**src/rtl/eyearch_pkg.sv**
```systemverilog
// Definitions shared by the fetch stage and the control unit:
// instruction field positions, the fetch state encoding and opcode constants.
package eyearch_pkg;

    localparam int OPC_W  = 6;

    localparam int OPC_HI = 15;
    localparam int OPC_LO = 10;
    localparam int RD_HI  = 9;
    localparam int RD_LO  = 7;
    localparam int RA_HI  = 6;
    localparam int RA_LO  = 4;
    localparam int RB_HI  = 3;
    localparam int RB_LO  = 1;
    localparam int IMM_HI = 6;
    localparam int IMM_LO = 0;

    typedef enum logic [1:0] {
        IDLE     = 2'd0,
        WAIT_ACK = 2'd1,
        FULL     = 2'd2
    } fetch_state_t;

    localparam logic [OPC_W-1:0] OP_NOP  = 6'b000000;
    localparam logic [OPC_W-1:0] OP_ADD  = 6'b000001;
    localparam logic [OPC_W-1:0] OP_LDIM = 6'b001110;

endpackage

```
**src/rtl/ifetch.sv**
```systemverilog
// Instruction fetch stage: owns the PC, reads imem over req/ack and holds one
// instruction whose decoded fields are offered to decode over valid/ready.
//
// state    | meaning
// ---------+-----------------------------------------------------------
// IDLE     | no request outstanding; launches a fetch unless halted
// WAIT_ACK | imem_req held at pc until imem_ack; kill drops the response
// FULL     | ir holds an instruction at pc, offered on out_valid
module ifetch
    import eyearch_pkg::*;
#(
    parameter int                INST_W   = 16,
    parameter int                ADDR_W   = 8,
    parameter logic [ADDR_W-1:0] RESET_PC = '0
) (
    input  logic              clk,
    input  logic              rst_n,
    input  logic              halt,
    input  logic              redirect,
    input  logic [ADDR_W-1:0] redirect_pc,
    output logic              imem_req,
    output logic [ADDR_W-1:0] imem_addr,
    input  logic              imem_ack,
    input  logic [INST_W-1:0] imem_rdata,
    output logic              out_valid,
    input  logic              out_ready,
    output logic [ADDR_W-1:0] out_pc,
    output logic [5:0]        opcode,
    output logic [2:0]        rd,
    output logic [2:0]        ra,
    output logic [2:0]        rb,
    output logic [6:0]        imm
);

    fetch_state_t      state, state_nxt;
    logic [ADDR_W-1:0] pc;
    logic [INST_W-1:0] ir;
    logic              kill;

    always_ff @(posedge clk or negedge rst_n) begin
        if (!rst_n) state <= IDLE;
        else        state <= state_nxt;
    end

    always_comb begin
        state_nxt = state;
        case (state)
            IDLE: begin
                if (!redirect && !halt) state_nxt = WAIT_ACK;
            end
            WAIT_ACK: begin
                if (imem_ack) state_nxt = (redirect || kill) ? IDLE : FULL;
            end
            FULL: begin
                if (redirect)       state_nxt = IDLE;
                else if (out_ready) state_nxt = halt ? IDLE : WAIT_ACK;
            end
            default: state_nxt = IDLE;
        endcase
    end

    always_comb begin
        imem_req  = (state == WAIT_ACK);
        out_valid = (state == FULL) && !redirect;
    end

    // A redirect during an outstanding read cannot cancel it, so kill marks
    // the eventual response as stale; with the ack in the same cycle it is
    // dropped right away instead.
    always_ff @(posedge clk or negedge rst_n) begin
        if (!rst_n) begin
            pc   <= RESET_PC;
            ir   <= '0;
            kill <= 1'b0;
        end else begin
            case (state)
                IDLE: begin
                    if (redirect) pc <= redirect_pc;
                end
                WAIT_ACK: begin
                    if (redirect) begin
                        pc   <= redirect_pc;
                        kill <= !imem_ack;
                    end else if (imem_ack) begin
                        if (kill) kill <= 1'b0;
                        else      ir   <= imem_rdata;
                    end
                end
                FULL: begin
                    if (redirect) begin
                        ir <= '0;
                        pc <= redirect_pc;
                    end else if (out_ready) begin
                        pc <= pc + 1'b1;
                    end
                end
                default: ;
            endcase
        end
    end

    assign imem_addr = pc;
    assign out_pc    = pc;
    assign opcode    = ir[OPC_HI:OPC_LO];
    assign rd        = ir[RD_HI:RD_LO];
    assign ra        = ir[RA_HI:RA_LO];
    assign rb        = ir[RB_HI:RB_LO];
    assign imm       = ir[IMM_HI:IMM_LO];

endmodule

```
**config.mk**
```make
export PLATFORM = asap7
export DESIGN_NAME = ifetch
export DESIGN_NICKNAME = d
export VERILOG_FILES = /design/src/rtl/eyearch_pkg.sv /design/src/rtl/ifetch.sv
export SDC_FILE = /design/constraint.sdc
export NUM_CORES = 1
export LEC_CHECK = 0
export BUFFER_PORTS_ARGS = -buffer_cell BUFx4_ASAP7_75t_R
export CAP_MARGIN = 20
export CORE_MARGIN = 1
export CORE_UTILIZATION = 50
export CORNER = TC
export CTS_CLUSTER_DIAMETER = 8
export DETAILED_ROUTE_END_ITERATION = 7
export PLACE_DENSITY = 0.84
export SYNTH_ARGS = -nofsm -noshare
export SYNTH_HDL_FRONTEND = slang
export SYNTH_SLANG_ARGS = --single-unit
```
**constraint.sdc**
```tcl
# times in ps, capacitances in fF
create_clock -name clk -period 790 [get_ports clk]
set_clock_uncertainty 15 [all_clocks]
set_input_delay 237 -clock clk [delete_from_list [all_inputs] [get_ports clk]]
set_output_delay 237 -clock clk [all_outputs]
set_load 10 [all_outputs]
```
==> results.md, run 1 <==
- Part of the power in registers: 27.5%
- Worst path required time: 538 ps
- CTS tree: done
- RSZ-0062 raised after global routing: false
- Net Sw Frac: 53.2%
- Outcome: completed
- M4 routed WL: 55 um
- DPL Wire Length: 380 um
- Worst path bufs/invs: 2
- Vias: 1695
- CTS Buf Count: 3
- Vias in the first global route: ~1700
- CP max-delay cell: NOR2x1
- Yosys synthesis warning count: 1
- DRC viols: 0
- Crit path DAT: 382 ps
- Setup TNS: 0 ps
- Initial Util: between 50% and 60%
- Critical R2R Capture: ir[12]$_DFFE_PN0P_
- Rel. slew slack: 72.0%
- Clock Power Share: 7.7%
- Syn_area_per_cell: 0.142 sq um
- Setup Viol. Count Final: 0
- IO Port Bufs: 69
- DR iter-0 viols: 35
- Post-Syn Area: 21.3 sq um
- Hold Path Cell Cnt: 1
- Crit path kind: primary input to output pin
- Largest net degree at the start of global routing: 28
- Top FF cell, synth: DFFASRHQNx1
- CTS Buffer Depth: 2
- First-pass DRT Iterations: 3
- IR drop worst, VDD: 1.93 mV
- Switching power: between 100 and 150 uW
- Antenna-violating nets left: 0
- Area of placed instances: between 20 and 30 sq um
- Startpoint Class: primary input
- WL M3: 235 um
- Reg2Reg Depth: 4
- Worst skew pair latency: 53 ps
- Post-synth top area share: 48.0%
- R2R Setup Slk: roughly 500 ps
- Die X: 8.53 um
- GPL Wtd Cong: 0.524
- Max-slew violations: 0
- CTS clk-pin slew, worst paths: slightly below 50 ps
- Postcts setup bufs: 0
- Die H: 8.53 um
- Cell variety after synth: 26
- Final period util: roughly four fifths
- Setup crit end kind: output pin
- Syn Inst Count: 150
- R2R Path Start: state[0]$_DFFE_PN0P_
- Fin area: 29.7 sq um
- Hold Crit Class: flop to flop
- Clock root buffer master: BUFx2
- Register area share after synthesis: 48.0%
- Die ar.: 72.7 sq um
- CTS sink cnt: 27
- Crit-path cells: BUFx4 -> NOR2x1 -> AND2x2 -> BUFx4
- Top cells by area, synth: DFFASRHQNx1 48%, AO22x1 9.9%, INVx1 6.8%
- H-tree levels: 1
- Final WL: roughly 470 um
- Internal power: 111 uW
- Share of cells above drive strength 1: approximately two fifths
- Fill cell count: between 150 and 200
- Worst hold endpoint: kill$_DFFE_PN0P_
- Max-cap violations: 0
- WL M2: 137 um
- Delay-heaviest family, CP: simple AND/OR/NAND/NOR gates
- Ports: 70
- Pleak: 0.0206 uW
- Hold buffers post-CTS: 0
- Synth area leader: DFFASRHQNx1
- Pwr dens: 7960 nW/um^2
- Min Clock Period, post-route: 634 ps
- Post-CTS Resized: 0
- Fmax: 1580 MHz
- Core area: 40.2 sq um
- Worst path most repeated cell: BUFx4
- Syn-to-layout area delta: 39.4%
- Final hold slack: 47.3 ps
- CP max stage delay: 44 ps
- Total GRT Usage: ~8%
- Num rows: 23
- Slew @ Worst Pin: 89.7 ps
- Final Hold Viols: 0
- Crit-path max FO: 10
- Post-synthesis register bit count: 27
- Pwr Total: 236 uW
- Average via count per standard cell: 6.16
- WL/cell: about 1.7 um
- FFs w/ async S/R, synth: 100%
- First-pass GRT wire length: between 700 and 800 um
- Remaining global-route overflow: 0
- Logic pwr share: roughly 65%
- Hold path start: kill$_DFFE_PN0P_
- # diodes: 0
- Final net count: 260
## worst max path at each step
stage | startpoint | to | depth (start not counted)
after floorplan | redirect | out_valid | 2
after global placement | redirect | out_valid | 4
after detailed placement | redirect | out_valid | 4
after CTS | redirect | out_valid | 4
after global routing | redirect | out_valid | 4
final | redirect | out_valid | 4
## through the flow
| step | cells | setup slack, ps | utilization (%) |
|---|---|---|---|
| 2_1_floorplan | 176 | 217 | - |
| 3_3_place_gp | 271 | 162 | 72.9 |
| 3_5_place_dp | 271 | 158 | 72.9 |
| 4_1_cts | 275 | 158 | 73.8 |
| 5_1_grt | 275 | 152 | 73.8 |
| 6_report | 275 | 156 | 73.8 |
## cell type report
class                   instances  area (sq um)  share of cell area [%]
inverters                      33          1.44                    4.86
flip-flops and latches         27          10.2                    34.5
multi-input cells              69          8.11                    27.3
repair buffers                 69          7.04                    23.7
clock buffers                   3         0.219                   0.737
clock inverters                 1         0.117                   0.393
tie cells                      27          1.18                    3.98
well taps                      46          1.34                    4.52
## routing by layer
layer / share of wire [%] / global-route usage (%) / up-vias
M5: 8.1 / 4.34 / 0
M6: 0 / 0 / 0
M7: 0 / 0 / -
M2: 29 / 15.2 / 891
M1: - / - / 625
M4: 12 / 3.49 / 45
M3: 50 / 17.2 / 134
## state kept, by name, summed over array words and instances, names as in the netlist
name	count
kill	1
state	2
ir	16
imem_addr	8
## cell usage after synthesis (2+ instances only)
| master | n |
|---|---|
| INVx1 | 33 |
| DFFASRHQNx1 | 27 |
| BUFx2 | 19 |
| AO22x1 | 16 |
| AND3x1 | 6 |
| OAI22x1 | 6 |
| OA211x2 | 5 |
| NOR2x1 | 4 |
| OA21x2 | 4 |
| OR3x1 | 4 |
| AND2x2 | 3 |
| AO21x1 | 3 |
| AOI21x1 | 2 |
| AOI22x1 | 2 |
| OA22x2 | 2 |
| OAI21x1 | 2 |
| OR2x2 | 2 |
| OR5x1 | 2 |
## placed cells by master (no fill, tap or decap)
cell type,n
OA22x2,2
AO21x1,3
AND5x2,1
NAND2x1,1
AOI22x1,2
OR5x1,2
OAI22x1,6
BUFx4,69
NOR2x1,4
OR3x1,4
OR4x2,1
TIEHIx1,27
AOI21x1,2
AND2x2,3
BUFx2,3
AO22x1,16
OR2x2,2
OA21x2,4
AND3x1,6
AOI211x1,1
NOR3x1,1
OA211x2,5
AND4x1,1
INVx6,1
OAI21x1,2
DFFASRHQNx1,27
INVx1,33
## power groups by stage
| stage | Sequential [uW] | Combinational (uW) | Clock, uW |
|---|---|---|---|
| 4_1_cts | 65.0 | 154 | 18.6 |
| 3_3_place_gp | 66.2 | 152 | 0 |
| 2_1_floorplan | 64.9 | 115 | 0 |
| 3_5_place_dp | 66.4 | 154 | 0 |
| 6_report | 64.9 | 153 | 18.2 |
| 5_1_grt | 65.8 | 157 | 19.4 |
## logic make-up after synthesis
| family | count (synthesis) | share of synthesized area, % |
|---|---|---|
| buffers and inverters | 53 | 13.7 |
| AOI/OAI and AO/OA | 43 | 25.6 |
| DFF | 27 | 48.0 |
| and+or+nand+nor | 26 | 12.5 |
| other | 1 | 0.205 |
## worst register-to-register path, delay by kind of cell (launching register included)
kind                   cells  stage delay [ps]
flip-flops                 1               85
AO/OA/AOI/OAI              1               45
buffers and inverters      1               28
AND/OR/NAND/NOR            2              120
Power figures use the tool's default switching activity.
==> run 2: changes to the inputs <==
--- a/config.mk
+++ b/config.mk
@@ -5,14 +5,15 @@
 export SDC_FILE = /design/constraint.sdc
 export NUM_CORES = 1
 export LEC_CHECK = 0
+export ABC_AREA = 1
 export BUFFER_PORTS_ARGS = -buffer_cell BUFx4_ASAP7_75t_R
 export CAP_MARGIN = 20
 export CORE_MARGIN = 1
-export CORE_UTILIZATION = 50
+export CORE_UTILIZATION = 46
 export CORNER = TC
 export CTS_CLUSTER_DIAMETER = 8
 export DETAILED_ROUTE_END_ITERATION = 7
-export PLACE_DENSITY = 0.84
+export PLACE_DENSITY = 0.8
 export SYNTH_ARGS = -nofsm -noshare
 export SYNTH_HDL_FRONTEND = slang
 export SYNTH_SLANG_ARGS = --single-unit
==> constraint.sdc (replaced) <==
# times in ps, capacitances in fF
create_clock -name clk -period 570 [get_ports clk]
set_clock_uncertainty 15 [all_clocks]
set_input_delay 171 -clock clk [delete_from_list [all_inputs] [get_ports clk]]
set_output_delay 171 -clock clk [all_outputs]
set_load 10 [all_outputs]
==> run 2 against run 1 <==
Against the previous run:
- highest routed layer unchanged
- clock-buffer cell count grew 1
- non-clock buffer count is the same
- sequential power grew 37%
- worst setup slack lost 18 ps
- die area grew 20%
- global-route usage shrank 0.99 points
==> results.md, run 2 <==
- Setup Viol. Count Final: 0 (unchanged)
- Average via count per standard cell: 5.72 (-7.2%)
- Outcome: completed
- Ports: 70 (unchanged)
- Post-synth top area share: 41.2% (-6.9 points)
- Post-CTS Resized: 0 (unchanged)
- CTS tree: done
- Multi-input gate area: 10.6 sq um (+31%)
- Pwr dens: 9160 nW/um^2 (+15%)
- Min Clock Period, post-route: between 400 and 500 ps
- CTS Buffer Depth: 2 (unchanged)
- First-pass DRT Iterations: 2 (-1)
- CTS clk-pin slew, worst paths: 45 ps (-4 ps)
- IO Port Bufs: 69 (unchanged)
- Syn_area_per_cell: 0.123 sq um (-13%)
- Most frequent cells in the layout: 69 x BUFx4, 48 x INVx1, 28 x OAI21x1, 27 x DFFASRHQNx1, 27 x TIEHIx1
- DR iter-0 viols: 29 (-17%)
- Hold buffers post-CTS: 0 (unchanged)
- Die X: 9.35 um (+9.6%)
- Postcts setup bufs: 0 (unchanged)
- Register area share after synthesis: 41.2% (-6.9 points)
- First-pass GRT wire length: 816 um (+10%)
- Vias: 1917 (+13%)
- CTS Buf Count: 3 (unchanged)
- Worst skew pair latency: 51 ps (-2 ps)
- Final hold slack: 39.4 ps (-7.89 ps)
- FFs w/ async S/R, synth: 100% (unchanged)
- H-tree levels: 1 (unchanged)
- Most common cell in the netlist: INVx1
- Remaining global-route overflow: 0 (unchanged)
- Core area: 51.2 sq um (+27%)
- Fill cell count: 306 (+54%)
- Internal power: 140 uW (+26%)
- Syn-to-layout area delta: 34.2%
- WL/cell: 1.48 um (-13%)
- Hold Crit Class: flop to flop
- Total GRT Usage: 7.20% (-0.99 points)
- Part of the power in registers: 29.1% (+1.6 points)
- Crit-path max FO: 3 (-7)
- # diodes: 0 (unchanged)
- Max reg flops: 16 (unchanged)
- Final core occ: 65.1% (-8.6 points)
- Fin worst setup slack: 137 ps (-18.2 ps)
- Share of cells above drive strength 1: 32.2% (-7.6 points)
- Syn Inst Count: 202 (+35%)
- Clock root buffer master: BUFx2
- Final Hold Viols: 0 (unchanged)
- Post-Syn Area: 24.8 sq um (+17%)
- Fmax: approximately 2300 MHz
- Cell variety after synth: 24 (-7.7%)
- Logic pwr share: 63.1% (-1.7 points)
- Yosys synthesis warning count: 1 (unchanged)
- Top FF cell, synth: DFFASRHQNx1
- Net Sw Frac: 54.2% (+0.98 points)
- Crit path kind: primary input to output pin
- Worst path required time: 384 ps (-154 ps)
- Pre-CTS setup slack: 137 ps (-21.1 ps)
- Final WL: 497 um (+6.4%)
- Setup TNS: 0 ps (unchanged)
- Startpoint Class: primary input
- GPL Wtd Cong: 0.540 (+3.0%)
- Max-slew violations: 0 (unchanged)
- Largest register by flop count: ir
- Setup crit end kind: output pin
- IR drop worst, VDD: 1.59 mV (-18%)
- FF/Latch Area: 10.2 sq um (unchanged)
- Num rows: 26 (+13%)
- Switching power: 165 uW (+32%)
- Largest net degree at the start of global routing: 28 (unchanged)
- Final period util: 75.9%
- DRC viols: 0 (unchanged)
- CTS sink cnt: 27 (unchanged)
- Most common cell after layout, fill and taps aside: BUFx4
- Antenna-violating nets left: 0 (unchanged)
- Die ar.: 87.4 sq um (+20%)
- Max-cap violations: 0 (unchanged)
- Top cells by area, synth: DFFASRHQNx1 41%, OAI21x1 13%, INVx1 8.5%
- Synth area leader: DFFASRHQNx1
- Clock Power Share: 7.7% (about the same)
- Crit path DAT: 247 ps (-136 ps)
- Slew @ Worst Pin: 165 ps (+75.6 ps)
- RSZ-0062 raised after global routing: false
- Initial Util: 48.5% (-4.4 points)
- Die H: 9.35 um (+9.6%)
- DPL Wire Length: 403 um (+6.1%)
- Rel. slew slack: 48.3% (-24 points)
- Pleak: 0.0238 uW (+16%)
- Vias in the first global route: 1827 (+6.2%)
- Post-synthesis register bit count: 27 (unchanged)
- Synth cell count leaders: 48 x INVx1, 28 x OAI21x1, 27 x DFFASRHQNx1, 23 x NAND2x1, 17 x BUFx2
- Final net count: 314 (+21%)
-- run 2: changes by cell type after synthesis, sizes merged, moves of 3 or more --
cell,delta
NAND2,+23
INV,+20
AO22,-16
AO21,+4
NOR2,+6
OR4,+15
AND3,-3
OA211,-4
OAI21,+26
OAI22,-6
-- run 2: stage by stage --
stage / total power (uW) / instance area (sq um) / instances
detailed placement: 284 / 33.0 / 331
global placement: 283 / 33.0 / 331
finish: 305 / 33.3 / 335
CTS: 307 / 33.3 / 335
global route: 314 / 33.3 / 335
floorplan: 236 / 26.0 / 228
-- run 2: final timing paths --
kind	startpoint	endpoint	slack (ps)	cells after the start
worst max-delay path	redirect	out_valid	137	3
worst min-delay path	ir[9]$_DFFE_PN0P_	ir[9]$_DFFE_PN0P_	39	1
worst max register to register	state[1]$_DFFE_PN0P_	ir[8]$_DFFE_PN0P_	265	6
worst min register to register	ir[9]$_DFFE_PN0P_	ir[9]$_DFFE_PN0P_	39	1
max in group asynchronous	rst_n	imem_addr[4]$_DFFE_PN0P_	409	1
min in group asynchronous	rst_n	ir[8]$_DFFE_PN0P_	104	1
-- run 2: kinds of logic (layout without fill, tap and decap cells) --
family | count (synthesis) | in the layout | share of synthesized area [%]
buf+inv | 71 | 126 | 16.0
simple gates | 57 | 57 | 21.8
compound gates | 44 | 44 | 19.6
flops | 27 | 27 | 41.2
xor+xnor | 2 | 2 | 1.29
other cells | 1 | 27 | 0.176
-- run 2: area by class of cell --
cell class | count | area share [%]
clock buffer | 4 | 0.875
inverter | 53 | 7.39
multi-input combinational | 103 | 31.8
sequential | 27 | 30.7
tap | 52 | 4.55
tie | 27 | 3.54
timing repair buffer | 69 | 21.1
-- run 2: critical path, stage by stage --
cell and delay (ps):
BUFx4 26, NOR2x1 12, BUFx4 36
-- run 2: per-layer routing --
metal	global-route usage, %	vias to the layer above	wire (um)
M1	-	750	-
M2	15.8	989	175
M3	13.6	141	235
M4	2.86	37	58
M5	3.08	0	27
M6	0	0	0
M7	0	-	0
-- run 2: power by group through the flow --
stage          clock, uW  sequential [uW]  combinational (uW)
2_1_floorplan          0             88.4                 147
3_3_place_gp           0             90.5                 192
3_5_place_dp           0             90.6                 194
4_1_cts             23.9             88.9                 194
5_1_grt             25.4             90.2                 198
6_report            23.6             88.9                 193
==> run 3: changes to the inputs <==
--- a/config.mk
+++ b/config.mk
@@ -5,15 +5,15 @@
 export SDC_FILE = /design/constraint.sdc
 export NUM_CORES = 1
 export LEC_CHECK = 0
-export ABC_AREA = 1
+export ABC_AREA = 0
 export BUFFER_PORTS_ARGS = -buffer_cell BUFx4_ASAP7_75t_R
 export CAP_MARGIN = 20
 export CORE_MARGIN = 1
-export CORE_UTILIZATION = 46
+export CORE_UTILIZATION = 44
 export CORNER = TC
 export CTS_CLUSTER_DIAMETER = 8
 export DETAILED_ROUTE_END_ITERATION = 7
-export PLACE_DENSITY = 0.8
+export PLACE_DENSITY = 0.79
 export SYNTH_ARGS = -nofsm -noshare
 export SYNTH_HDL_FRONTEND = slang
 export SYNTH_SLANG_ARGS = --single-unit
==> constraint.sdc (replaced) <==
# times in ps, capacitances in fF
create_clock -name clk -period 380 [get_ports clk]
set_clock_uncertainty 15 [all_clocks]
set_input_delay 114 -clock clk [delete_from_list [all_inputs] [get_ports clk]]
set_output_delay 114 -clock clk [all_outputs]
set_load 10 [all_outputs]
==> run 3 against run 2 <==
Against the previous run:
- total power increased by 63%
- worst setup slack got worse by 110 ps
- sequential cell count stayed put
- combinational power increased by 65%
- sequential power up 52%
- global-route usage down 0.19 points
- via count down 13%
- largest cell class is now flip-flops and latches
- final cell count fell by 16%
- highest routed layer unchanged
- critical path depth did not move
- clock-buffer cell count unchanged
==> results.md, run 3 (same netlist as run 1, synthesis figures left out) <==
- Outcome: completed
- Crit path kind: flop to output pin
- IO Port Bufs: 69 (unchanged)
- Remaining global-route overflow: 0 (unchanged)
- RSZ-0062 raised after global routing: false
- DPL Wire Length: 351 um (-13%)
- Die X: 8.96 um (-4.2%)
- Max-slew violations: 0 (unchanged)
- CTS clk-pin slew, worst paths: 44 ps (about the same)
- Worst path bufs/invs: 2 (unchanged)
- WL/cell: 1.58 um (+6.5%)
- First-pass DRT Iterations: 3 (+1)
- Setup Viol. Count Final: 0 (unchanged)
- Slew @ Worst Pin: 90.7 ps (-74.6 ps)
- Pwr dens: 16500 nW/um^2 (+80%)
- Max-cap violations: 0 (unchanged)
- IR drop worst, VDD: 3.55 mV (+120%)
- Post-CTS Resized: 0 (unchanged)
- Largest net degree at the start of global routing: 28 (unchanged)
- First-pass GRT wire length: 722 um (-12%)
- Average via count per standard cell: 5.95 (+4.0%)
- Reg2Reg Depth: 4 (-2)
- GPL Wtd Cong: 0.499 (-7.6%)
- Setup TNS: 0 ps (unchanged)
- Initial Util: 45.7% (-2.9 points)
- DRC viols: 0 (unchanged)
- Antenna-violating nets left: 0 (unchanged)
- Rel. slew slack: 71.7% (+23 points)
- Core area: 46.7 sq um (-8.8%)
- Worst path required time: 251 ps (-133 ps)
- CP max-delay cell: DFFASRHQNx1
- R2R Path Start: state[1]$_DFFE_PN0P_
- M4 routed WL: 46 um (-21%)
- Final net count: 262 (-17%)
- Worst hold endpoint: kill$_DFFE_PN0P_
- R2R Setup Slk: 94 ps (-171 ps)
- Vias: 1672 (-13%)
- Vias in the first global route: 1593 (-13%)
- Total GRT Usage: 7.02% (-0.19 points)
- Ports: 70 (unchanged)
- CTS tree: done
- Critical R2R Capture: imem_addr[4]$_DFFE_PN0P_
- Hold Crit Class: flop to flop
- Min Clock Period, post-route: ~360 ps
- Postcts setup bufs: 0 (unchanged)
- Crit-path max FO: 6 (+3)
- Setup crit end kind: output pin
- Hold buffers post-CTS: 0 (unchanged)
- Final hold slack: 47.6 ps (+8.26 ps)
- Max reg flops: 16 (unchanged)
- Final core occ: 64.4% (-0.69 points)
- Final period util: approximately 94%
- Most common cell after layout, fill and taps aside: BUFx4
- Share of cells above drive strength 1: 40.3% (+8.1 points)
- Fmax: between 2000 and 3000 MHz
- Syn-to-layout area delta: 41.1%
- Crit-path cells: INVx1 -> AND2x2 -> BUFx4
- Final Hold Viols: 0 (unchanged)
- Die H: 8.96 um (-4.2%)
- CTS Buffer Depth: 2 (unchanged)
- CTS Buf Count: 3 (unchanged)
- Worst skew pair latency: 51 ps (about the same)
- Hold Path Cell Cnt: 1 (unchanged)
- Startpoint Class: flop
- CTS sink cnt: 27 (unchanged)
- Fin worst setup slack: 23.0 ps (-115 ps)
- Most frequent cells in the layout: 69 x BUFx4, 33 x INVx1, 27 x DFFASRHQNx1, 27 x TIEHIx1, 16 x AO22x1
- Fin area: 30.1 sq um (-9.8%)
- CP max stage delay: 84 ps (+48 ps)
- # diodes: 0 (unchanged)
- WL M3: 205 um (-13%)
- Delay-heaviest family, CP: flip-flops
- Largest register by flop count: ir
- Area of placed instances: 29.6 sq um (-10%)
- Hold path start: kill$_DFFE_PN0P_
- WL M2: 157 um (-10%)
- Pre-CTS setup slack: 35.2 ps (-102 ps)
- Final WL: 444 um (-11%)
- Pleak: 0.0211 uW (-11%)
- Crit path DAT: 228 ps (-18 ps)
- DR iter-0 viols: 31 (+6.9%)
- H-tree levels: 1 (unchanged)
- Die ar.: 80.2 sq um (-8.2%)
- Num rows: 25 (-3.8%)
- Clock root buffer master: BUFx2
- WP depth: 3 (unchanged)
run 3: cell count changes in the layout (fill, tap and decap cells not counted), moves of 6 or more:
cell and delta:
OAI21x1 -26, OR4x1 -16, OAI22x1 +6, AO22x1 +16
INVx1 -15, NAND2x1 -22
run 3: worst reg2reg max path: cells and delay by family (launching register included):
family          cells  stage delay (ps)
buf+inv             1               30
simple gates        1               58
compound gates      2               83
flops               1               85
run 3: metal layers:
metal  vias to the layer above  share of wire, %  track usage, %
M1                         629                 -               -
M2                         880                35            15.3
M3                         121                46            13.3
M4                          42                10            2.10
M5                           0               7.7            3.79
M6                           0                 0               0
M7                           -                 0               0
run 3: cell type report:
cell class	count	area, sq um
repair buffers	71	7.22
flip-flops and latches	27	10.2
tie cells	27	1.18
fillers	273	16.6
clock buffers	4	0.423
multi-input cells	69	8.11
well taps	50	1.46
inverters	33	1.44
run 3: worst max path at each step:
stage,slack (ps),to,start
floorplan,53,out_valid,redirect
CTS,22,imem_req,state[0]$_DFFE_PN0P_
global route,15,imem_req,state[0]$_DFFE_PN0P_
finish,23,imem_req,state[0]$_DFFE_PN0P_
global placement,37,out_valid,redirect
detailed placement,35,out_valid,redirect
run 3: per-stage QoR:
step                      instances  total power, uW
after detailed placement        277              457
after CTS                       281              500
final                           281              496
after floorplan                 176              375
after global routing            281              510
after global placement          277              455
run 3: power by group:
part           switching, uW  leakage, uW  internal, uW
sequential              15.9      0.00453           119
clock                   24.7     0.000512          19.2
combinational            216       0.0160           101
total                    257       0.0211           239
